This design was run with modified .lib files in place of the original ASAP7 PDK's. Gate delays, capacitances and power were changed (see the excerpt below), so these are not the results of the original ASAP7. The PDK's .lef, .gds and wire RC files are unchanged.

===== src/rtl/regfile_writeback_ctrl_if.sv =====
// Bundle of signals between the write-back controller and its neighbours:
// the ALU and load result producers, the issue-stage hazard query, and the
// register-file write port.
//   master : the environment (producers, issue stage, register file)
//   slave  : regfile_writeback_ctrl
// Parameters: size  = data width, DEPTH = load queue depth (power of two, >= 2)
interface regfile_writeback_ctrl_if #(
  parameter int size  = 32,
  parameter int DEPTH = 4
);
  // ALU result (always accepted)
  logic                       alu_valid;
  logic [4:0]                 alu_rd;
  logic [size-1:0]            alu_data;
  // Load result (valid/ready handshake)
  logic                       ld_valid;
  logic                       ld_ready;
  logic [4:0]                 ld_rd;
  logic [size-1:0]            ld_data;
  // Issue-stage hazard query
  logic [4:0]                 query_reg_1;
  logic [4:0]                 query_reg_2;
  logic                       pend_1;
  logic                       pend_2;
  // Register-file write port
  logic                       reg_write;
  logic [4:0]                 write_register;
  logic [size-1:0]            write_data;
  // Load queue occupancy
  logic [$clog2(DEPTH):0]     queue_count;

  modport master (
    output alu_valid, alu_rd, alu_data,
    output ld_valid, ld_rd, ld_data,
    output query_reg_1, query_reg_2,
    input  ld_ready, pend_1, pend_2,
    input  reg_write, write_register, write_data, queue_count
  );

  modport slave (
    input  alu_valid, alu_rd, alu_data,
    input  ld_valid, ld_rd, ld_data,
    input  query_reg_1, query_reg_2,
    output ld_ready, pend_1, pend_2,
    output reg_write, write_register, write_data, queue_count
  );
endinterface


===== src/rtl/regfile_writeback_ctrl.sv =====
// Write-back controller owning the single register-file write port.
// Merges the ALU (single cycle, strict priority) and a buffered load path
// into one registered write per cycle. Outputs change on posedge so the
// register file can sample them at the following negedge.
// Ports:
//   clk   : clock, all state updates on posedge
//   reset : synchronous active-high reset
//   bus   : regfile_writeback_ctrl_if.slave (ALU in, load in with ready,
//           hazard query/pend, register-file write port, queue_count)
module regfile_writeback_ctrl #(
  parameter int size  = 32,
  parameter int DEPTH = 4
) (
  input  logic                     clk,
  input  logic                     reset,
  regfile_writeback_ctrl_if.slave  bus
);
  localparam int PW = $clog2(DEPTH);
  localparam int CW = PW + 1;

  // Load queue storage
  logic [DEPTH-1:0]  q_valid_reg;
  logic [DEPTH-1:0]  q_valid_next;
  logic [4:0]        q_rd_reg   [DEPTH];
  logic [size-1:0]   q_data_reg [DEPTH];
  logic [PW-1:0]     head_reg;
  logic [PW-1:0]     tail_reg;
  logic [CW-1:0]     count_reg;

  // Output registers
  logic              reg_write_reg;
  logic [4:0]        write_register_reg;
  logic [size-1:0]   write_data_reg;

  logic              push;
  logic              pop;
  logic              ready;
  logic [DEPTH-1:0]  match_1;
  logic [DEPTH-1:0]  match_2;

  // Full means not ready, even if a pop would free a slot this cycle.
  assign ready = (count_reg < CW'(DEPTH));
  assign push  = bus.ld_valid && ready;
  // The ALU owns the port whenever it has a result; the queue waits.
  assign pop   = !bus.alu_valid && (count_reg != '0);

  genvar gi;
  generate
    for (gi = 0; gi < DEPTH; gi++) begin : g_entry
      // Hazard match only on live entries; popped slots are cleared below.
      assign match_1[gi] = q_valid_reg[gi] && (q_rd_reg[gi] == bus.query_reg_1);
      assign match_2[gi] = q_valid_reg[gi] && (q_rd_reg[gi] == bus.query_reg_2);

      // A push lands in a free slot and is younger than the ALU result, so
      // it wins over the kill. Otherwise a matching ALU write kills the entry
      // (WAW) and a pop retires it.
      always_comb begin
        q_valid_next[gi] = q_valid_reg[gi];
        if (push && (tail_reg == PW'(gi))) begin
          q_valid_next[gi] = 1'b1;
        end else if (pop && (head_reg == PW'(gi))) begin
          q_valid_next[gi] = 1'b0;
        end else if (bus.alu_valid && (q_rd_reg[gi] == bus.alu_rd)) begin
          q_valid_next[gi] = 1'b0;
        end
      end
    end
  endgenerate

  // Queue payload: written only on push, never needs a reset value because
  // the valid bits and counter gate every use.
  always_ff @(posedge clk) begin
    if (push) begin
      q_rd_reg[tail_reg]   <= bus.ld_rd;
      q_data_reg[tail_reg] <= bus.ld_data;
    end
  end

  // Queue control
  always_ff @(posedge clk) begin
    if (reset) begin
      q_valid_reg <= '0;
      head_reg    <= '0;
      tail_reg    <= '0;
      count_reg   <= '0;
    end else begin
      q_valid_reg <= q_valid_next;
      if (push) begin
        tail_reg <= tail_reg + PW'(1);
      end
      if (pop) begin
        head_reg <= head_reg + PW'(1);
      end
      count_reg <= count_reg + CW'(push) - CW'(pop);
    end
  end

  // Write port: ALU first, then queue head (a killed head retires silently),
  // otherwise idle with address/data held.
  always_ff @(posedge clk) begin
    if (reset) begin
      reg_write_reg      <= 1'b0;
      write_register_reg <= '0;
      write_data_reg     <= '0;
    end else if (bus.alu_valid) begin
      reg_write_reg      <= 1'b1;
      write_register_reg <= bus.alu_rd;
      write_data_reg     <= bus.alu_data;
    end else if (pop) begin
      reg_write_reg      <= q_valid_reg[head_reg];
      write_register_reg <= q_rd_reg[head_reg];
      write_data_reg     <= q_data_reg[head_reg];
    end else begin
      reg_write_reg      <= 1'b0;
    end
  end

  assign bus.ld_ready       = ready;
  assign bus.pend_1         = |match_1;
  assign bus.pend_2         = |match_2;
  assign bus.reg_write      = reg_write_reg;
  assign bus.write_register = write_register_reg;
  assign bus.write_data     = write_data_reg;
  assign bus.queue_count    = count_reg;
endmodule


===== src/flat_wrapper.sv =====
// flat-port wrapper written by rule: the top's interface ports become plain ports
module regfile_writeback_ctrl_flat 
#(
  parameter int size  = 32,
  parameter int DEPTH = 4
)
  (clk, reset, bus_alu_valid, bus_alu_rd, bus_alu_data, bus_ld_valid, bus_ld_rd, bus_ld_data, bus_query_reg_1, bus_query_reg_2, bus_ld_ready, bus_pend_1, bus_pend_2, bus_reg_write, bus_write_register, bus_write_data, bus_queue_count);
  regfile_writeback_ctrl_if #(.size(size), .DEPTH(DEPTH)) bus_i ();
  input  logic clk;
  input  logic reset;
  input wire logic [$bits(bus_i.alu_valid)-1:0] bus_alu_valid;
  input wire logic [$bits(bus_i.alu_rd)-1:0] bus_alu_rd;
  input wire logic [$bits(bus_i.alu_data)-1:0] bus_alu_data;
  input wire logic [$bits(bus_i.ld_valid)-1:0] bus_ld_valid;
  input wire logic [$bits(bus_i.ld_rd)-1:0] bus_ld_rd;
  input wire logic [$bits(bus_i.ld_data)-1:0] bus_ld_data;
  input wire logic [$bits(bus_i.query_reg_1)-1:0] bus_query_reg_1;
  input wire logic [$bits(bus_i.query_reg_2)-1:0] bus_query_reg_2;
  output wire logic [$bits(bus_i.ld_ready)-1:0] bus_ld_ready;
  output wire logic [$bits(bus_i.pend_1)-1:0] bus_pend_1;
  output wire logic [$bits(bus_i.pend_2)-1:0] bus_pend_2;
  output wire logic [$bits(bus_i.reg_write)-1:0] bus_reg_write;
  output wire logic [$bits(bus_i.write_register)-1:0] bus_write_register;
  output wire logic [$bits(bus_i.write_data)-1:0] bus_write_data;
  output wire logic [$bits(bus_i.queue_count)-1:0] bus_queue_count;
  assign bus_i.alu_valid = bus_alu_valid;
  assign bus_i.alu_rd = bus_alu_rd;
  assign bus_i.alu_data = bus_alu_data;
  assign bus_i.ld_valid = bus_ld_valid;
  assign bus_i.ld_rd = bus_ld_rd;
  assign bus_i.ld_data = bus_ld_data;
  assign bus_i.query_reg_1 = bus_query_reg_1;
  assign bus_i.query_reg_2 = bus_query_reg_2;
  assign bus_ld_ready = bus_i.ld_ready;
  assign bus_pend_1 = bus_i.pend_1;
  assign bus_pend_2 = bus_i.pend_2;
  assign bus_reg_write = bus_i.reg_write;
  assign bus_write_register = bus_i.write_register;
  assign bus_write_data = bus_i.write_data;
  assign bus_queue_count = bus_i.queue_count;
  regfile_writeback_ctrl #(.size(size), .DEPTH(DEPTH)) u_core (.clk(clk), .reset(reset), .bus(bus_i));
endmodule

===== config.mk =====
export PLATFORM = asap7
export DESIGN_NAME = regfile_writeback_ctrl_flat
export DESIGN_NICKNAME = d
export VERILOG_FILES = /design/src/rtl/regfile_writeback_ctrl_if.sv /design/src/rtl/regfile_writeback_ctrl.sv /design/src/flat_wrapper.sv
export SDC_FILE = /design/constraint.sdc
export NUM_CORES = 1
export LEC_CHECK = 0
export ABC_CLOCK_PERIOD_IN_PS = 410
export BC_NLDM_LIB_FILES = /design/modified/asap7sc7p5t_AO_RVT_FF_nldm_211120.lib /design/modified/asap7sc7p5t_INVBUF_RVT_FF_nldm_220122.lib /design/modified/asap7sc7p5t_OA_RVT_FF_nldm_211120.lib /design/modified/asap7sc7p5t_SIMPLE_RVT_FF_nldm_211120.lib /design/modified/asap7sc7p5t_SEQ_RVT_FF_nldm_220123.lib
export BUFFER_PORTS_ARGS = -buffer_cell BUFx3_ASAP7_75t_R
export CAP_MARGIN = 25
export CORE_UTILIZATION = 32
export CORNER = BC
export DETAILED_ROUTE_END_ITERATION = 10
export SLEW_MARGIN = 20
export SYNTH_ARGS = -nofsm -noshare
export SYNTH_HDL_FRONTEND = slang
export SYNTH_SLANG_ARGS = --single-unit

===== constraint.sdc =====
# times in ps, capacitances in fF
create_clock -name clk -period 410 [get_ports clk]
set_input_delay 20.5 -clock clk [delete_from_list [all_inputs] [get_ports clk]]
set_output_delay 20.5 -clock clk [all_outputs]
set_load 5 [all_outputs]

===== asap7_excerpts/config.mk =====
# Some lines of asap7/config.mk
# The design's config.mk overrides what is set with ?=.
export DONT_USE_CELLS          = *x1p*_ASAP7* *xp*_ASAP7*
export DONT_USE_CELLS          += SDF* ICG*
export PLACE_DENSITY ?= 0.60
export MIN_ROUTING_LAYER       ?= M2
export MIN_CLK_ROUTING_LAYER   ?= M4
export MAX_ROUTING_LAYER       ?= M7

===== asap7_excerpts/tech.lef =====
# Some lines of asap7/lef/asap7_tech_1x_201209.lef
LAYER M1
  TYPE ROUTING ;
  DIRECTION VERTICAL ;
  PITCH 0.036 ;
  WIDTH 0.018 ;
END M1
LAYER M2
  TYPE ROUTING ;
  DIRECTION HORIZONTAL ;
  WIDTH 0.018 ;
  PITCH 0.045 0.036 ;
END M2
LAYER M3
  TYPE ROUTING ;
  DIRECTION VERTICAL ;
  PITCH 0.036 ;
  WIDTH 0.018 ;
END M3
LAYER M4
  TYPE ROUTING ;
  DIRECTION HORIZONTAL ;
  PITCH 0.048 ;
  WIDTH 0.024 ;
END M4
LAYER M5
  TYPE ROUTING ;
  DIRECTION VERTICAL ;
  PITCH 0.048 ;
  WIDTH 0.024 ;
END M5
LAYER M6
  TYPE ROUTING ;
  DIRECTION HORIZONTAL ;
  PITCH 0.064 ;
  WIDTH 0.032 ;
END M6
LAYER M7
  TYPE ROUTING ;
  DIRECTION VERTICAL ;
  PITCH 0.064 ;
  WIDTH 0.032 ;
  TYPE ROUTING ;
  DIRECTION VERTICAL ;
END M7
# Some lines of asap7/lef/asap7sc7p5t_28_R_1x_220121a.lef
SITE asap7sc7p5t
  CLASS CORE ;
  SIZE 0.054 BY 0.270 ;
END asap7sc7p5t

===== asap7_excerpts/setRC.tcl =====
# Some lines of asap7/setRC.tcl
# Resistance in kohm and capacitance in fF, per um of wire. Final timing uses extracted values instead.
set_layer_rc -layer M2 -resistance 4.62311E-02 -capacitance 1.84542E-01
set_layer_rc -layer M3 -resistance 3.63251E-02 -capacitance 1.53955E-01
set_layer_rc -layer M4 -resistance 2.03083E-02 -capacitance 1.89434E-01
set_layer_rc -layer M5 -resistance 1.93005E-02 -capacitance 1.71593E-01
set_layer_rc -layer M6 -resistance 1.18619E-02 -capacitance 1.76146E-01
set_layer_rc -layer M7 -resistance 1.25311E-02 -capacitance 1.47030E-01
set_wire_rc -signal -resistance 3.23151E-02 -capacitance 1.73323E-01
set_wire_rc -clock -resistance 5.13971E-02 -capacitance 1.44549E-01

===== asap7_excerpts/modified/cells.lib =====
/* Modified .lib (not the original ASAP7 values) */
/* An excerpt, not the whole library; the values are the modified ones that the flow read. Cells:
   for some kinds of gate, the type with the most instances after synthesis of the first run. It
   also covers part of the worst setup path after synthesis of the first run. Some of that path's
   arcs have their delay table, with only the index points near the path's slews and loads. Of an
   arc's conditions, only those that set its delay on the path are kept. The other tables are
   samples, cut to their first index points. All files have the units and conditions of the first.
   Everything else is left out. */
/* /design/modified/asap7sc7p5t_AO_RVT_FF_nldm_211120.lib (modified) */
library (asap7sc7p5t_AO_RVT_FF_nldm_211120) {
  delay_model : table_lookup;
  capacitive_load_unit (1,ff);
  leakage_power_unit : "1pW";
  time_unit : "1ps";
  voltage_unit : "1V";
  input_threshold_pct_fall : 50;
  input_threshold_pct_rise : 50;
  nom_voltage : 0.77;
  output_threshold_pct_fall : 50;
  output_threshold_pct_rise : 50;
  slew_lower_threshold_pct_fall : 10;
  slew_lower_threshold_pct_rise : 10;
  slew_upper_threshold_pct_fall : 90;
  slew_upper_threshold_pct_rise : 90;
  lu_table_template (delay_template_7x7_x1) {
    variable_1 : input_net_transition;
    variable_2 : total_output_net_capacitance;
  }
  power_lut_template (power_template_7x7_x1) {
    variable_1 : input_transition_time;
    variable_2 : total_output_net_capacitance;
  }
  cell (AO21x1_ASAP7_75t_R) {
    area : 0.08748;
    leakage_power () {
      value : 39.3672;
    }
    pin (Y) {
      direction : output;
      function : "(A1 * A2) + (B)";
      max_capacitance : 46.08;
      timing () {
        related_pin : "B";
        timing_sense : positive_unate;
        timing_type : combinational;
        when : "(!A1 * A2)";
        cell_rise (delay_template_7x7_x1) {
          index_1 ("5, 10");
          index_2 ("0.72, 1.44");
          values ( \
            "8.37783, 10.1069", \
            "9.58376, 11.2901" \
          );
        }
      }
      internal_power () {
        related_pin : "B";
        when : "(!A1 * !A2)";
        rise_power (power_template_7x7_x1) {
          index_1 ("5, 10, 20");
          index_2 ("0.72, 1.44");
          values ( \
            "0.100896, 0.105643", \
            "0.0960514, 0.0999572", \
            "0.0932148, 0.0967553" \
          );
        }
      }
    }
    pin (A1) {
      direction : input;
      capacitance : 0.601408;
      rise_capacitance : 0.601408;
      fall_capacitance : 0.593249;
    }
    pin (A2) {
      direction : input;
      capacitance : 0.615148;
      rise_capacitance : 0.615148;
      fall_capacitance : 0.614981;
    }
    pin (B) {
      direction : input;
      capacitance : 0.615429;
      rise_capacitance : 0.608013;
      fall_capacitance : 0.615429;
    }
  }
}
/* /design/modified/asap7sc7p5t_INVBUF_RVT_FF_nldm_220122.lib (modified) */
library (asap7sc7p5t_INVBUF_RVT_FF_nldm_211120) {
  lu_table_template (delay_template_7x7_x1) {
    variable_1 : input_net_transition;
    variable_2 : total_output_net_capacitance;
  }
  cell (BUFx2_ASAP7_75t_R) {
    area : 0.0729;
    leakage_power () {
      value : 65.2339;
    }
    pin (Y) {
      direction : output;
      function : "A";
      max_capacitance : 92.16;
      timing () {
        related_pin : "A";
        timing_sense : positive_unate;
        timing_type : combinational;
        cell_fall (delay_template_7x7_x1) {
          index_1 ("5, 10");
          index_2 ("5.76, 11.52, 23.04");
          values ( \
            "14.3715, 19.5086, 29.4681", \
            "15.5632, 20.6987, 30.6692" \
          );
        }
      }
    }
    pin (A) {
      direction : input;
      capacitance : 0.484715;
      rise_capacitance : 0.484715;
      fall_capacitance : 0.484433;
    }
  }
  cell (INVx1_ASAP7_75t_R) {
    area : 0.04374;
    leakage_power () {
      value : 15.9819;
    }
    pin (Y) {
      direction : output;
      function : "!A";
      max_capacitance : 46.08;
      timing () {
        related_pin : "A";
        timing_sense : negative_unate;
        timing_type : combinational;
        cell_rise (delay_template_7x7_x1) {
          index_1 ("5, 10");
          index_2 ("0.72, 1.44");
          values ( \
            "5.76583, 7.9582", \
            "7.40664, 9.8251" \
          );
        }
      }
    }
    pin (A) {
      direction : input;
      capacitance : 0.786273;
      rise_capacitance : 0.78623;
      fall_capacitance : 0.786273;
    }
  }
}
/* /design/modified/asap7sc7p5t_OA_RVT_FF_nldm_211120.lib (modified) */
library (asap7sc7p5t_OA_RVT_FF_nldm_211120) {
  lu_table_template (delay_template_7x7_x1) {
    variable_1 : input_net_transition;
    variable_2 : total_output_net_capacitance;
  }
  cell (OA211x2_ASAP7_75t_R) {
    area : 0.11664;
    leakage_power () {
      value : 51.6389;
    }
    pin (Y) {
      direction : output;
      function : "(A1 * B * C) + (A2 * B * C)";
      max_capacitance : 92.16;
      timing () {
        related_pin : "A1";
        timing_sense : positive_unate;
        timing_type : combinational;
        cell_rise (delay_template_7x7_x1) {
          index_1 ("5, 10, 20");
          index_2 ("1.44, 2.88, 5.76");
          values ( \
            "20.7141, 23.8005, 28.8981", \
            "22.2332, 25.2172, 30.3393", \
            "25.1579, 28.2144, 33.3172" \
          );
        }
      }
    }
    pin (A1) {
      direction : input;
      capacitance : 0.508696;
      rise_capacitance : 0.504441;
      fall_capacitance : 0.508696;
    }
    pin (A2) {
      direction : input;
      capacitance : 0.536194;
      rise_capacitance : 0.535863;
      fall_capacitance : 0.536194;
    }
    pin (B) {
      direction : input;
      capacitance : 0.410796;
      rise_capacitance : 0.410796;
      fall_capacitance : 0.404474;
    }
    pin (C) {
      direction : input;
      capacitance : 0.420425;
      rise_capacitance : 0.420425;
      fall_capacitance : 0.412793;
    }
  }
}
/* /design/modified/asap7sc7p5t_SIMPLE_RVT_FF_nldm_211120.lib (modified) */
library (asap7sc7p5t_SIMPLE_RVT_FF_nldm_250407) {
  lu_table_template (delay_template_7x7) {
    variable_1 : input_net_transition;
    variable_2 : total_output_net_capacitance;
  }
  power_lut_template (power_template_7x7) {
    variable_1 : input_transition_time;
    variable_2 : total_output_net_capacitance;
  }
  cell (AND2x2_ASAP7_75t_R) {
    area : 0.08748;
    cell_leakage_power : 49.3503;
    leakage_power () {
      value : 49.3503;
    }
    pin (Y) {
      direction : output;
      function : "(A * B)";
      max_capacitance : 92.16;
      timing () {
        related_pin : "B";
        timing_sense : positive_unate;
        timing_type : combinational;
        cell_fall (delay_template_7x7) {
          index_1 ("10, 20");
          index_2 ("1.44, 2.88");
          values ( \
            "10.5886, 12.1141", \
            "12.7633, 14.2784" \
          );
        }
      }
    }
    pin (A) {
      direction : input;
      capacitance : 0.492008;
      rise_capacitance : 0.492008;
      fall_capacitance : 0.482185;
    }
    pin (B) {
      direction : input;
      capacitance : 0.502;
      rise_capacitance : 0.501241;
      fall_capacitance : 0.502;
    }
  }
  cell (FAx1_ASAP7_75t_R) {
    area : 0.20412;
    cell_leakage_power : 63.9892;
    leakage_power () {
      value : 63.9892;
    }
    pin (CON) {
      direction : output;
      function : "(!A * !B) + (!A * !CI) + (!B * !CI)";
      max_capacitance : 46.08;
      timing () {
        related_pin : "A";
        timing_sense : negative_unate;
        timing_type : combinational;
        cell_rise (delay_template_7x7) {
          index_1 ("5, 10, 20");
          index_2 ("0.72, 1.44");
          values ( \
            "10.8155, 13.726", \
            "11.8583, 14.7786", \
            "13.7659, 16.6861" \
          );
        }
      }
    }
    pin (SN) {
      direction : output;
      function : "(A * B * !CI) + (A * !B * CI) + (!A * B * CI) + (!A * !B * !CI)";
      max_capacitance : 46.08;
    }
    pin (A) {
      direction : input;
      capacitance : 2.06371;
      rise_capacitance : 2.06371;
      fall_capacitance : 2.06181;
    }
    pin (B) {
      direction : input;
      capacitance : 2.2644;
      rise_capacitance : 2.2611;
      fall_capacitance : 2.2644;
    }
    pin (CI) {
      direction : input;
      capacitance : 1.6678;
      rise_capacitance : 1.66553;
      fall_capacitance : 1.6678;
    }
  }
  cell (NAND2x1_ASAP7_75t_R) {
    area : 0.08748;
    cell_leakage_power : 50.3857;
    leakage_power () {
      value : 50.3857;
    }
    pin (Y) {
      direction : output;
      function : "(!A) + (!B)";
      max_capacitance : 46.08;
      timing () {
        related_pin : "A";
        timing_sense : negative_unate;
        timing_type : combinational;
        cell_rise (delay_template_7x7) {
          index_1 ("20, 40");
          index_2 ("0.72, 1.44, 2.88");
          values ( \
            "9.58955, 11.4589, 14.6359", \
            "12.8642, 15.2666, 19.4062" \
          );
        }
      }
    }
    pin (A) {
      direction : input;
      capacitance : 1.23004;
      rise_capacitance : 1.23004;
      fall_capacitance : 1.19165;
    }
    pin (B) {
      direction : input;
      capacitance : 1.23183;
      rise_capacitance : 1.22999;
      fall_capacitance : 1.23183;
    }
  }
  cell (NOR2x1_ASAP7_75t_R) {
    area : 0.08748;
    cell_leakage_power : 37.157;
    leakage_power () {
      value : 37.157;
    }
    pin (Y) {
      direction : output;
      function : "(!A * !B)";
      max_capacitance : 46.08;
      timing () {
        related_pin : "B";
        timing_sense : negative_unate;
        timing_type : combinational;
        cell_fall (delay_template_7x7) {
          index_1 ("10, 20, 40");
          index_2 ("1.44, 2.88, 5.76");
          values ( \
            "8.80015, 12.2018, 18.7985", \
            "11.0837, 15.142, 21.836", \
            "14.0814, 19.4072, 27.6975" \
          );
        }
      }
      internal_power () {
        related_pin : "B";
        rise_power (power_template_7x7) {
          index_1 ("5, 10");
          index_2 ("0.72, 1.44");
          values ( \
            "0.710988, 0.727419", \
            "0.69272, 0.706346" \
          );
        }
      }
    }
    pin (A) {
      direction : input;
      capacitance : 1.08944;
      rise_capacitance : 1.05275;
      fall_capacitance : 1.08944;
    }
    pin (B) {
      direction : input;
      capacitance : 1.10419;
      rise_capacitance : 1.10419;
      fall_capacitance : 1.10223;
    }
  }
  cell (OR3x1_ASAP7_75t_R) {
    area : 0.08748;
    cell_leakage_power : 29.8507;
    leakage_power () {
      value : 29.8507;
    }
    pin (Y) {
      direction : output;
      function : "(A) + (B) + (C)";
      max_capacitance : 46.08;
      timing () {
        related_pin : "A";
        timing_sense : positive_unate;
        timing_type : combinational;
        cell_rise (delay_template_7x7) {
          index_1 ("5, 10");
          index_2 ("0.72, 1.44, 2.88");
          values ( \
            "7.98842, 9.65288, 12.7726", \
            "9.11376, 10.7803, 13.9061" \
          );
        }
      }
    }
    pin (A) {
      direction : input;
      capacitance : 0.542567;
      rise_capacitance : 0.542567;
      fall_capacitance : 0.541548;
    }
    pin (B) {
      direction : input;
      capacitance : 0.508945;
      rise_capacitance : 0.499212;
      fall_capacitance : 0.508945;
    }
    pin (C) {
      direction : input;
      capacitance : 0.536402;
      rise_capacitance : 0.525525;
      fall_capacitance : 0.536402;
    }
  }
  cell (XOR2x2_ASAP7_75t_R) {
    area : 0.16038;
    cell_leakage_power : 83.5916;
    leakage_power () {
      value : 83.5916;
    }
    pin (Y) {
      direction : output;
      function : "(A * !B) + (!A * B)";
      max_capacitance : 92.16;
      timing () {
        related_pin : "A";
        timing_sense : non_unate;
        timing_type : combinational;
        cell_rise (delay_template_7x7) {
          index_1 ("5, 10");
          index_2 ("1.44, 2.88, 5.76");
          values ( \
            "28.1651, 31.3172, 36.6832", \
            "29.9542, 33.1114, 38.4762" \
          );
        }
      }
    }
    pin (A) {
      direction : input;
      capacitance : 1.17507;
      rise_capacitance : 1.08409;
      fall_capacitance : 1.17507;
    }
    pin (B) {
      direction : input;
      capacitance : 1.27645;
      rise_capacitance : 1.27645;
      fall_capacitance : 1.26874;
    }
  }
}
/* /design/modified/asap7sc7p5t_SEQ_RVT_FF_nldm_220123.lib (modified) */
library (asap7sc7p5t_SEQ_RVT_FF_nldm_220123) {
  lu_table_template (delay_template_7x7) {
    variable_1 : input_net_transition;
    variable_2 : total_output_net_capacitance;
  }
  power_lut_template (passive_power_template_7x1) {
    variable_1 : input_transition_time;
  }
  cell (DFFHQNx1_ASAP7_75t_R) {
    area : 0.2916;
    leakage_power () {
      value : 106.996;
    }
    pin (QN) {
      direction : output;
      function : "IQN";
      max_capacitance : 46.08;
      timing () {
        related_pin : "CLK";
        timing_sense : non_unate;
        timing_type : rising_edge;
        cell_fall (delay_template_7x7) {
          index_1 ("5, 10, 20");
          index_2 ("2.88, 5.76, 11.52");
          values ( \
            "32.0054, 38.8276, 50.2064", \
            "33.1831, 40.0046, 51.372", \
            "35.2698, 42.0934, 53.4842" \
          );
        }
      }
    }
    pin (CLK) {
      direction : input;
      capacitance : 0.454149;
      rise_capacitance : 0.450181;
      fall_capacitance : 0.454149;
      internal_power () {
        when : "(!D * !QN)";
        fall_power (passive_power_template_7x1) {
          index_1 ("5, 10, 20");
          values ( \
            "0.569352, 0.564756, 0.560666" \
          );
        }
      }
    }
    pin (D) {
      direction : input;
      capacitance : 0.540574;
      rise_capacitance : 0.540574;
      fall_capacitance : 0.538753;
    }
    ff (IQN,IQNN) {
      clocked_on : "CLK";
      next_state : "!D";
    }
  }
}

Results with the modified .lib:
# Cells and area after synthesis of the first run, for the excerpt's cell types

Instances and area:

| cell             | count | total area (µm²) |
|---|---|---|
| AO21x1           | 284   | 24.844 |
| DFFHQNx1         | 199   | 58.028 |
| NOR2x1           | 151   | 13.209 |
| BUFx2            | 88    | 6.415 |
| AND2x2           | 79    | 6.911 |
| INVx1            | 69    | 3.018 |
| XOR2x2           | 23    | 3.689 |
| OA211x2          | 19    | 2.216 |
| OR3x1            | 13    | 1.137 |
| NAND2x1          | 12    | 1.050 |
| FAx1             | 1     | 0.204 |
| other types (22) | 163   | 22.424 |
| total            | 1101  | 143.146 |

# Slew, load and delay along the worst setup path after synthesis of the first run

Ideal clock, no wire load.

Kind: flip-flop to flip-flop
Launch clock arrival: 0.0 ps

Arc by arc:

| cell     | timing arc | edge in and out | input transition (ps) | load capacitance (fF) | arc delay (ps) |
|---|---|---|---|---|---|
| DFFHQNx1 | CLK -> QN  | rise -> fall    | 0.0                   | 8.69                  | 43.4 |
| NAND2x1  | A -> Y     | fall -> rise    | 39.8                  | 2.61                  | 18.6 |
| NOR2x1   | B -> Y     | rise -> fall    | 21.5                  | 2.62                  | 14.7 |
| AND2x2   | B -> Y     | fall -> fall    | 18.6                  | 1.94                  | 13.0 |
| BUFx2    | A -> Y     | fall -> fall    | 5.8                   | 8.06                  | 16.6 |
| BUFx3    | A -> Y     | fall -> fall    | 16.9                  | 11.02                 | 18.2 |
| NOR2x1   | B -> Y     | fall -> rise    | 15.7                  | 0.61                  | 7.7 |
| AO21x1   | B -> Y     | rise -> rise    | 9.8                   | 0.54                  | 9.1 |

Data arrival time: 141.4 ps
Required time: 398.5 ps
Setup slack: 257.1 ps

Results with the modified .lib:
==> results of run 1 <==
[layout by cell type (no fill, tap or decap), types with 3 or more instances in the layout]
| cell | count |
|---|---|
| XNOR2x1 | 6 |
| BUFx3 | 139 |
| OAI21x1 | 3 |
| AO21x1 | 284 |
| NAND2x1 | 12 |
| OA222x2 | 5 |
| AO32x1 | 5 |
| INVx4 | 3 |
| AND3x1 | 6 |
| XNOR2x2 | 8 |
| AOI211x1 | 5 |
| AOI221x1 | 32 |
| AND4x1 | 9 |
| INVx2 | 3 |
| INVx3 | 5 |
| OA211x2 | 19 |
| INVx1 | 68 |
| XOR2x2 | 23 |
| NOR2x1 | 151 |
| AND2x2 | 79 |
| OR4x1 | 3 |
| OR3x1 | 13 |
| DFFHQNx1 | 199 |
| OA21x2 | 6 |
| BUFx2 | 151 |
| BUFx10 | 16 |
| AOI21x1 | 40 |
| AO22x1 | 3 |
[cells by family (layout without fill, tap and decap cells)]
logic type,count (synthesis),after routing
compound gates,406,406
simple gates,276,276
flops,199,199
buf+inv,181,391
xor+xnor,37,37
fa+ha+maj,2,2
[power groups by stage]
stage          Clock, mW  Sequential, mW  Combinational (mW)
2_1_floorplan          0            1.27                1.44
3_3_place_gp           0            1.39                1.48
3_5_place_dp           0            1.39                1.49
4_1_cts            0.485            1.38                1.53
5_1_grt            0.503            1.40                1.60
6_report           0.477            1.38                1.53
[final timing paths]
path | cells past startpoint | slack [ps] | end | start
min | 4 | 3 | u_core.q_rd_reg[2][0] | bus_ld_rd[0]
min reg2reg | 1 | 32 | u_core.bus.write_data[19] | u_core.bus.write_data[19]
max reg2reg | 5 | 193 | u_core.bus.write_data[7] | u_core.bus.queue_count[2]
max | 6 | 187 | bus_pend_1 | u_core.q_rd_reg[0][0]
[worst max-delay path: cells and delay by family, from the launching register on]
kind | cells | cell delay, ps
AOI/OAI and AO/OA | 2 | 39
xor gates and xnor gates | 1 | 35
buffers and inverters | 1 | 12
DFF | 1 | 46
and+or+nand+nor | 2 | 23
[area by class of cell]
class | instances | area share, %
clock buffer | 20 | 2.176
clock inverter | 12 | 0.5856
inverter | 69 | 1.818
multi-input combinational | 721 | 43.93
sequential | 199 | 34.78
tap | 156 | 2.727
timing repair buffer | 290 | 13.97
[per-layer routing]
layer	share of wire, %	vias to the layer above	track usage, %
M2	43	5515	17.27
M4	6.9	73	2.096
M6	0	0	0
M5	2.1	0	1.558
M3	48	473	14.88
M7	0	-	0
M1	-	4094	-
[stage by stage]
step,setup slack (ps),cells,hold WS [ps],instance area [µm²]
finish,187.0,1467,2.565,166.8
global route,179.9,1467,0.07279,166.8
CTS,185.1,1462,0.2197,166.5
detailed placement,190.3,1286,31.63,151.4
global placement,190.5,1286,32.04,151.4
floorplan,257.1,1101,23.47,143.1
==> summary.txt, run 1 <==
Outcome
  – Outcome: complete, no violations

Route
  – Vias per cell: 6.922
  – First drt pass iteration count: 4
  – 1st-iter DRT viols: about 200
  – Antenna Nets Post-Route: 0
  – M2 WL: 1384 µm
  – Routed wl M4: 223 µm
  – Routed WL: 3247 µm
  – Via count: ~10000
  – DRC viols: 0
  – DR WL/cell: ~2.2 µm
  – Routed M3 length: 1571 µm

Synth
  – Fraction of the mapped netlist area in simple logic gates: between 15 and 20%
  – Yosys top cell area share: between 40% and 50%
  – Adder-Cell Fraction of Synth Area: 0.2343%
  – Post-synthesis net count: ~1200
  – Mean Syn Cell Area: 0.1300 µm²
  – FFs w/ async S/R, synth: 0%
  – Seq/Total Area, Yosys: between 40 and 50%
  – Synth area leaders: DFFHQNx1, AO21x1, NOR2x1
  – Largest area contributor in the netlist: DFFHQNx1
  – Mapped cell area: about 140 µm²
  – Count leader, synth: AO21x1
  – Ys Warns: 1
  – Commonest cells post-synth: AO21x1, DFFHQNx1, NOR2x1
  – Post-Synthesis Cells: 1101
  – Compound-Gate Fraction of Synth Area: between 20% and 30%
  – Most used DFF post-synth: DFFHQNx1
  – XOR/XNOR Fraction of Synth Area: 4.207%
  – Main combinational cell family by area after synthesis: compound AO/OA/AOI/OAI gates
  – Synth Register Bits: roughly 200
  – Netlist cell types: 33

Clock tree
  – Worst skew pair latency: between 40 and 50 ps
  – Clk slew on worst S/H paths: roughly 11 ps
  – CTS tree: built
  – CTS max path bufs: 2
  – TritonCTS sink count: ~200
  – H-tree levels: 4
  – CTS hold repair buffers: ~140
  – Post-CTS resize count: 0
  – CTS root buffer: BUFx4
  – TritonCTS Buffers: 17
  – # Post-CTS Setup Buffers: 0

Global route
  – First-pass GRT wire length: 5001 µm
  – Total gr overflow: 0
  – Largest net degree at the start of global routing: 76
  – GRT Util Overall: 7.366%
  – Vias in the first global route: 9529

Worst setup path
  – Worst Setup Start Kind: flip-flop
  – Critical Path RT: 390 ps
  – Critical path class: reg2out
  – Critical Path, Cell by Cell: XOR2x2 -> AND4x1 -> OA211x2 -> AO21x1 -> OR3x1 -> BUFx3
  – Slowest stage delay, CP: 46 ps
  – Worst Setup End Kind: output port
  – Worst-path fanout max: 7
  – Crit path DAT: 202 ps
  – Slowest cell on the critical path: DFFHQNx1

Timing
  – Worst-margin pin slew: 222.6 ps
  – Final Cycle Share: 54.38%
  – F_max: ~4.5 GHz
  – RSZ-0062 raised after global routing: no
  – Setup_tns: 0 ps
  – Clk_skew: 3.618 ps
  – Final setup vio count: 0
  – Final Hold Fails: 0
  – Final period demand of the worst path: 223.0 ps
  – Rel. slew slack: 30.43%
  – Pins over their slew limit: 0

Power and ir drop
  – Logic pwr share: a little under half
  – Int Power: roughly 2.1 mW
  – Max IR drop VDD: ~5400 µV
  – Overall Power: 3.378 mW
  – Clock power share: 14.1%
  – Flop pwr share: roughly two fifths
  – Leakage power: around 63 nW
  – Net Sw Frac: between 30% and 40%
  – NetSw: 1.248 mW
  – Power Density: ~20000 nW/µm²

Finish
  – Fin nets: 1387
  – Fill count: 2178
  – Diode count: 0
  – Area of the multi-input gates: 73.29 µm²
  – Area grow syn2layout: 16.54%
  – Reg area: 58.03 µm²
  – Layout cell share with drive strength beyond 1: between 30% and 40%
  – Post-layout util: between 30% and 40%
  – Max reg flops: roughly 130

Flow run
  – Max-capacitance violation count: 0

Floorplanning
  – Top Ports: about 130
  – Row cnt: 78
  – Die ar.: 535.9 µm²
  – Core area: 444.7 µm²
  – Initial core utilization: 32.19%
  – Chip Height: 23.15 µm
  – Die span in x: 23.15 µm

Placed design
  – IO buf count: around 130
  – Detail Placement HPWL: roughly 2000 µm
  – Gpl congestion: 0.5589

Min path
  – Hold Crit Class: in2reg
Power figures use the tool's default switching activity.
==> inputs of run 2 (changes only) <==
Settings changed: ABC_CLOCK_PERIOD_IN_PS 410 to 202.
Clock period 410 ps to 202 ps, I/O delays scaled along.
Results with the modified .lib:
==> run 2 against run 1 <==
First-iteration DRC count is 2.6% lower. Clock-buffer cell count is 2 lower. Clock power is 110% higher. Via count is 8.4% higher. Global-route usage is 0.34 points higher. Critical endpoint unchanged. Largest power group unchanged.
==> summary.txt, run 2 (synthesis results as in run 1) <==
Finish
  – Fin nets: between 1500 and 2000
  – Layout cell share with drive strength beyond 1: between 40% and 50%
  – Diode count: 0
  – Most frequent cells in the layout: BUFx2, AO21x1, DFFHQNx1, BUFx3, NOR2x1
  – Max reg flops: 128
  – Reg area: 58.26 µm²
  – Fill count: 2178
  – Post-layout util: slightly above 40%
  – Area of the multi-input gates: 73.29 µm²
  – Commonest non-fill, non-tap cell in the layout: BUFx2
  – Area grow syn2layout: 27.38%

Worst setup path
  – R2r startpoint: u_core.bus.queue_count[2]
  – Critical path class: reg2out
  – Worst Setup End Kind: output port
  – CP startpoint: u_core.q_rd_reg[2][1]
  – Flop2flop setup slack: ~19 ps
  – Worst Setup Start Kind: flip-flop
  – Worst-path fanout max: 4
  – Crit path DAT: 183 ps
  – Critical Path RT: between 150 and 200 ps

Clock tree
  – Clk slew on worst S/H paths: 10 ps
  – Worst skew pair latency: 47 ps
  – H-tree levels: 4
  – CTS tree: built
  – CTS root buffer: BUFx4
  – CTS max path bufs: 2
  – TritonCTS Buffers: 17
  – TritonCTS sink count: 199

Flow run
  – Max-capacitance violation count: 0

Timing
  – Pins over their slew limit: 0
  – Worst-margin pin slew: 107.9 ps
  – Final period demand of the worst path: between 150 and 200 ps
  – RSZ-0062 raised after global routing: no
  – F_max: 5.188 GHz
  – Setup slack after layout: 9.256 ps
  – Final setup vio count: 0
  – Final Hold Fails: 0
  – Setup_tns: 0 ps
  – Final Cycle Share: 95.42%
  – Rel. slew slack: 66.29%
  – Clk_skew: 4.037 ps

Global route
  – First-pass GRT wire length: between 5000 and 6000 µm
  – Vias in the first global route: 10390
  – Largest net degree at the start of global routing: 70
  – GRT Util Overall: 7.705%
  – Total gr overflow: 0

Route
  – Routed wl M4: 252 µm
  – Routed WL: 3391 µm
  – 1st-iter DRT viols: 191
  – Antenna Nets Post-Route: 0
  – Vias per cell: 6.630
  – M2 WL: between 1000 and 1500 µm
  – DRC viols: 0
  – First drt pass iteration count: 4
  – Routed M3 length: between 1500 and 2000 µm
  – Via count: 11010
  – DR WL/cell: ~2.0 µm

Placed design
  – Gpl congestion: 0.5725
  – Detail Placement HPWL: 2149 µm
  – IO buf count: 131
  – Pre-CTS setup slack: 41.06 ps

Floorplanning
  – Initial core utilization: between 30% and 40%
  – Core area: 444.7 µm²
  – Die ar.: ~540 µm²
  – Row cnt: 78
  – Chip Height: around 23 µm
  – Die span in x: 23.15 µm
  – Top Ports: 132

Min path
  – Hold Crit Class: in2reg
  – HP Start: bus_ld_data[0]

Outcome
  – Outcome: complete, no violations

Power and ir drop
  – Overall Power: 7.273 mW
  – Max IR drop VDD: ~12000 µV
  – Power Density: 39890 nW/µm²
  – Leakage power: ~71 nW
## run 2: final cells by class
| type | instances | area share (%) |
|---|---|---|
| multi-input cells | 721 | 40.20 |
| flip-flops and latches | 199 | 31.95 |
| repair buffers | 484 | 21.05 |
| well taps | 156 | 2.495 |
| clock buffers | 18 | 1.911 |
| inverters | 69 | 1.663 |
| clock inverters | 14 | 0.7277 |
## run 2: timing repair
action,CTS,global route
setup buffers,4,0
hold endpoints to repair,190,40
hold buffers,271,48
setup endpoints to repair,1,2
gates cloned,0,0
resized for setup,4,12
## run 2: stage by stage
step | hold slack, ps | area [µm²] | std cells
CTS | -23.99 | 178.7 | 1613
global placement | 23.14 | 153.7 | 1306
global route | 0.2430 | 182.3 | 1661
detailed placement | 23.09 | 153.7 | 1306
floorplan | 13.07 | 143.1 | 1101
finish | 3.637 | 182.3 | 1661
## run 2: power by group
part / leakage (nW) / internal, mW / switching, mW / total [mW]
sequential: 22.3 / 2.15 / 0.599 / 2.75
clock: 2.97 / 0.440 / 0.581 / 1.02
combinational: 46.1 / 2.01 / 1.49 / 3.50
total: 71.4 / 4.61 / 2.67 / 7.27
## run 2: worst max-delay path, cell delays in order, from the launching register on
cell and delay [ps]:
DFFHQNx2 38, INVx1 17, OA222x2 29, AND4x1 14, OA211x2 20, OR3x1 8
BUFx3 11
## run 2: final timing paths
check	end	cells after the start
max	bus_pend_1	6
min	u_core.q_data_reg[1][0]	5
max reg2reg	u_core.bus.write_data[26]	7
min reg2reg	u_core.bus.write_data[30]	1
## run 2: routing by layer
metal | global-route usage (%) | share of wire (%) | vias up
M1 | - | - | 4481
M2 | 17.66 | 42 | 5934
M3 | 15.30 | 48 | 507
M4 | 2.611 | 7.4 | 91
M5 | 2.009 | 2.5 | 0
M6 | 0 | 0 | 0
M7 | 0 | 0 | -
==> inputs of run 3 (changes only) <==
Settings changed: CORE_ASPECT_RATIO from default to 2.
Results with the modified .lib:
==> run 3 against run 2 <==
Total power increased by 3.0%. Utilization grew 0.18 points. Highest routed layer unchanged. Clock skew grew 1.8 ps. Critical path type unchanged. Largest power group unchanged. Largest cell class unchanged. Clock-buffer cell count did not move.
==> summary.txt, run 3 (synthesis results as in run 1) <==
Placed design
  – IO buf count: 131
  – Gpl congestion: 0.6495
  – DP Area: 155.6 µm²
  – Detail Placement HPWL: 2431 µm

Timing
  – Final Hold Fails: 0
  – Rel. slew slack: 71.65%
  – Final period demand of the worst path: approximately 200 ps
  – F_max: 5.128 GHz
  – Final setup vio count: 0
  – Worst hold slack: 2.334 ps
  – Pins over their slew limit: 0
  – Final Cycle Share: just under 100%
  – Clk_skew: roughly 5.9 ps
  – Setup_tns: 0 ps
  – Worst-margin pin slew: 90.72 ps

Route
  – DR WL/cell: 2.109 µm
  – Routed WL: 3536 µm
  – M2 WL: 1318 µm
  – Routed wl M4: between 200 and 300 µm
  – Vias per cell: 6.515
  – Routed M3 length: 1859 µm
  – DRC viols: 0
  – Antenna Nets Post-Route: 0
  – First drt pass iteration count: 4
  – Via count: approximately 11000
  – 1st-iter DRT viols: 183

Min path
  – HP Start: bus_alu_data[12]
  – WHS Path Cells: 5
  – Hold Path End: u_core.bus.write_data[12]
  – Hold Crit Class: in2reg

Finish
  – Layout cell share with drive strength beyond 1: 42.35%
  – Reg area: 58.09 µm²
  – Area of the multi-input gates: roughly 73 µm²
  – Post-layout util: 41.18%
  – Commonest non-fill, non-tap cell in the layout: AO21x1
  – Diode count: 0
  – Fill count: 2124
  – Area grow syn2layout: 27.35%
  – Finished Cell Area: 182.3 µm²
  – Max reg flops: 128
  – Fin nets: about 1500
  – Most frequent cells in the layout: AO21x1, BUFx2, DFFHQNx1, NOR2x1, BUFx3

Clock tree
  – Clk slew on worst S/H paths: 8 ps
  – TritonCTS sink count: around 200
  – TritonCTS Buffers: 17
  – H-tree levels: 4
  – CTS tree: built
  – # Post-CTS Setup Buffers: 0
  – CTS root buffer: BUFx8
  – CTS max path bufs: 2
  – Worst skew pair latency: 43 ps

Worst setup path
  – R2r startpoint: u_core.bus.queue_count[2]
  – CP startpoint: u_core.q_rd_reg[0][2]
  – Flop2flop setup slack: between 20 and 25 ps
  – Worst-path fanout max: 6
  – Crit path DAT: 185 ps
  – Worst Setup End Kind: output port
  – Critical Path RT: 192 ps
  – Critical path class: reg2out
  – R2R cell count: 7
  – Worst Setup Start Kind: flip-flop
  – Worst reg2reg endpoint: u_core.bus.write_data[6]

Global route
  – GRT Util Overall: around 8%
  – First-pass GRT wire length: between 5000 and 6000 µm
  – Total gr overflow: 0
  – Vias in the first global route: 10390
  – Largest net degree at the start of global routing: 70

Floorplanning
  – Core area: 442.6 µm²
  – Chip Height: approximately 32 µm
  – Row cnt: 110
  – Top Ports: 132
  – Die ar.: 541.0 µm²
  – Die span in x: 16.96 µm
  – Initial core utilization: 32.34%

Flow run
  – Max-capacitance violation count: 0

Outcome
  – Outcome: complete, no violations

Power and ir drop
  – Leakage power: 70.96 nW
  – Max IR drop VDD: 11160 µV
  – Power Density: 41080 nW/µm²
## run 3: power by group
group,internal [mW],switching (mW)
Sequential,2.15,0.596
Combinational,1.97,1.51
Clock,0.670,0.603
## run 3: layout make-up
| class | count | share of cell area, % |
|---|---|---|
| Multi-Input combinational cell | 721 | 40.21 |
| Clock inverter | 14 | 0.6558 |
| Inverter | 69 | 1.664 |
| Sequential cell | 199 | 31.86 |
| Tap cell | 220 | 3.519 |
| Clock buffer | 18 | 2.975 |
| Timing Repair Buffer | 436 | 19.11 |
## run 3: worst max-delay path, cell delays in order, from the launching register on
cell,delay [ps]
DFFHQNx1,45
XNOR2x2,37
OR4x1,20
INVx1,8
AO21x1,11
OR3x1,9
BUFx3,11
## run 3: metal layers
| metal | part of all wire, % | GRT usage [%] | up-vias |
|---|---|---|---|
| M2 | 37 | 16.73 | 5942 |
| M5 | 2.8 | 2.160 | 0 |
| M7 | 0 | 0 | - |
| M4 | 7.4 | 1.667 | 72 |
| M1 | - | - | 4387 |
| M6 | 0 | 0 | 0 |
| M3 | 53 | 17.70 | 525 |
## run 3: how the worst max path moves through the flow
stage	end	slack [ps]	cells past startpoint
after floorplan	u_core.q_data_reg[3][19]	49	7
final	bus_pend_2	7	6
after global routing	bus_pend_2	-0.5	6
after global placement	bus_pend_1	44	6
after CTS	bus_pend_1	1	6
after detailed placement	bus_pend_1	44	6
## run 3: timing repair
action                                 CTS  global route
hold buffers                           274             1
endpoints found under the hold margin  190             2
gates resized for setup                  1             3
setup endpoints to repair                1             1
## run 3: per-stage QoR
stage,power (mW),setup slack [ps],cells
detailed placement,5.919,44.18,1370
floorplan,5.492,49.08,1101
global route,7.745,-0.5235,1677
CTS,7.499,1.076,1676
global placement,5.898,43.97,1370
finish,7.489,7.008,1677
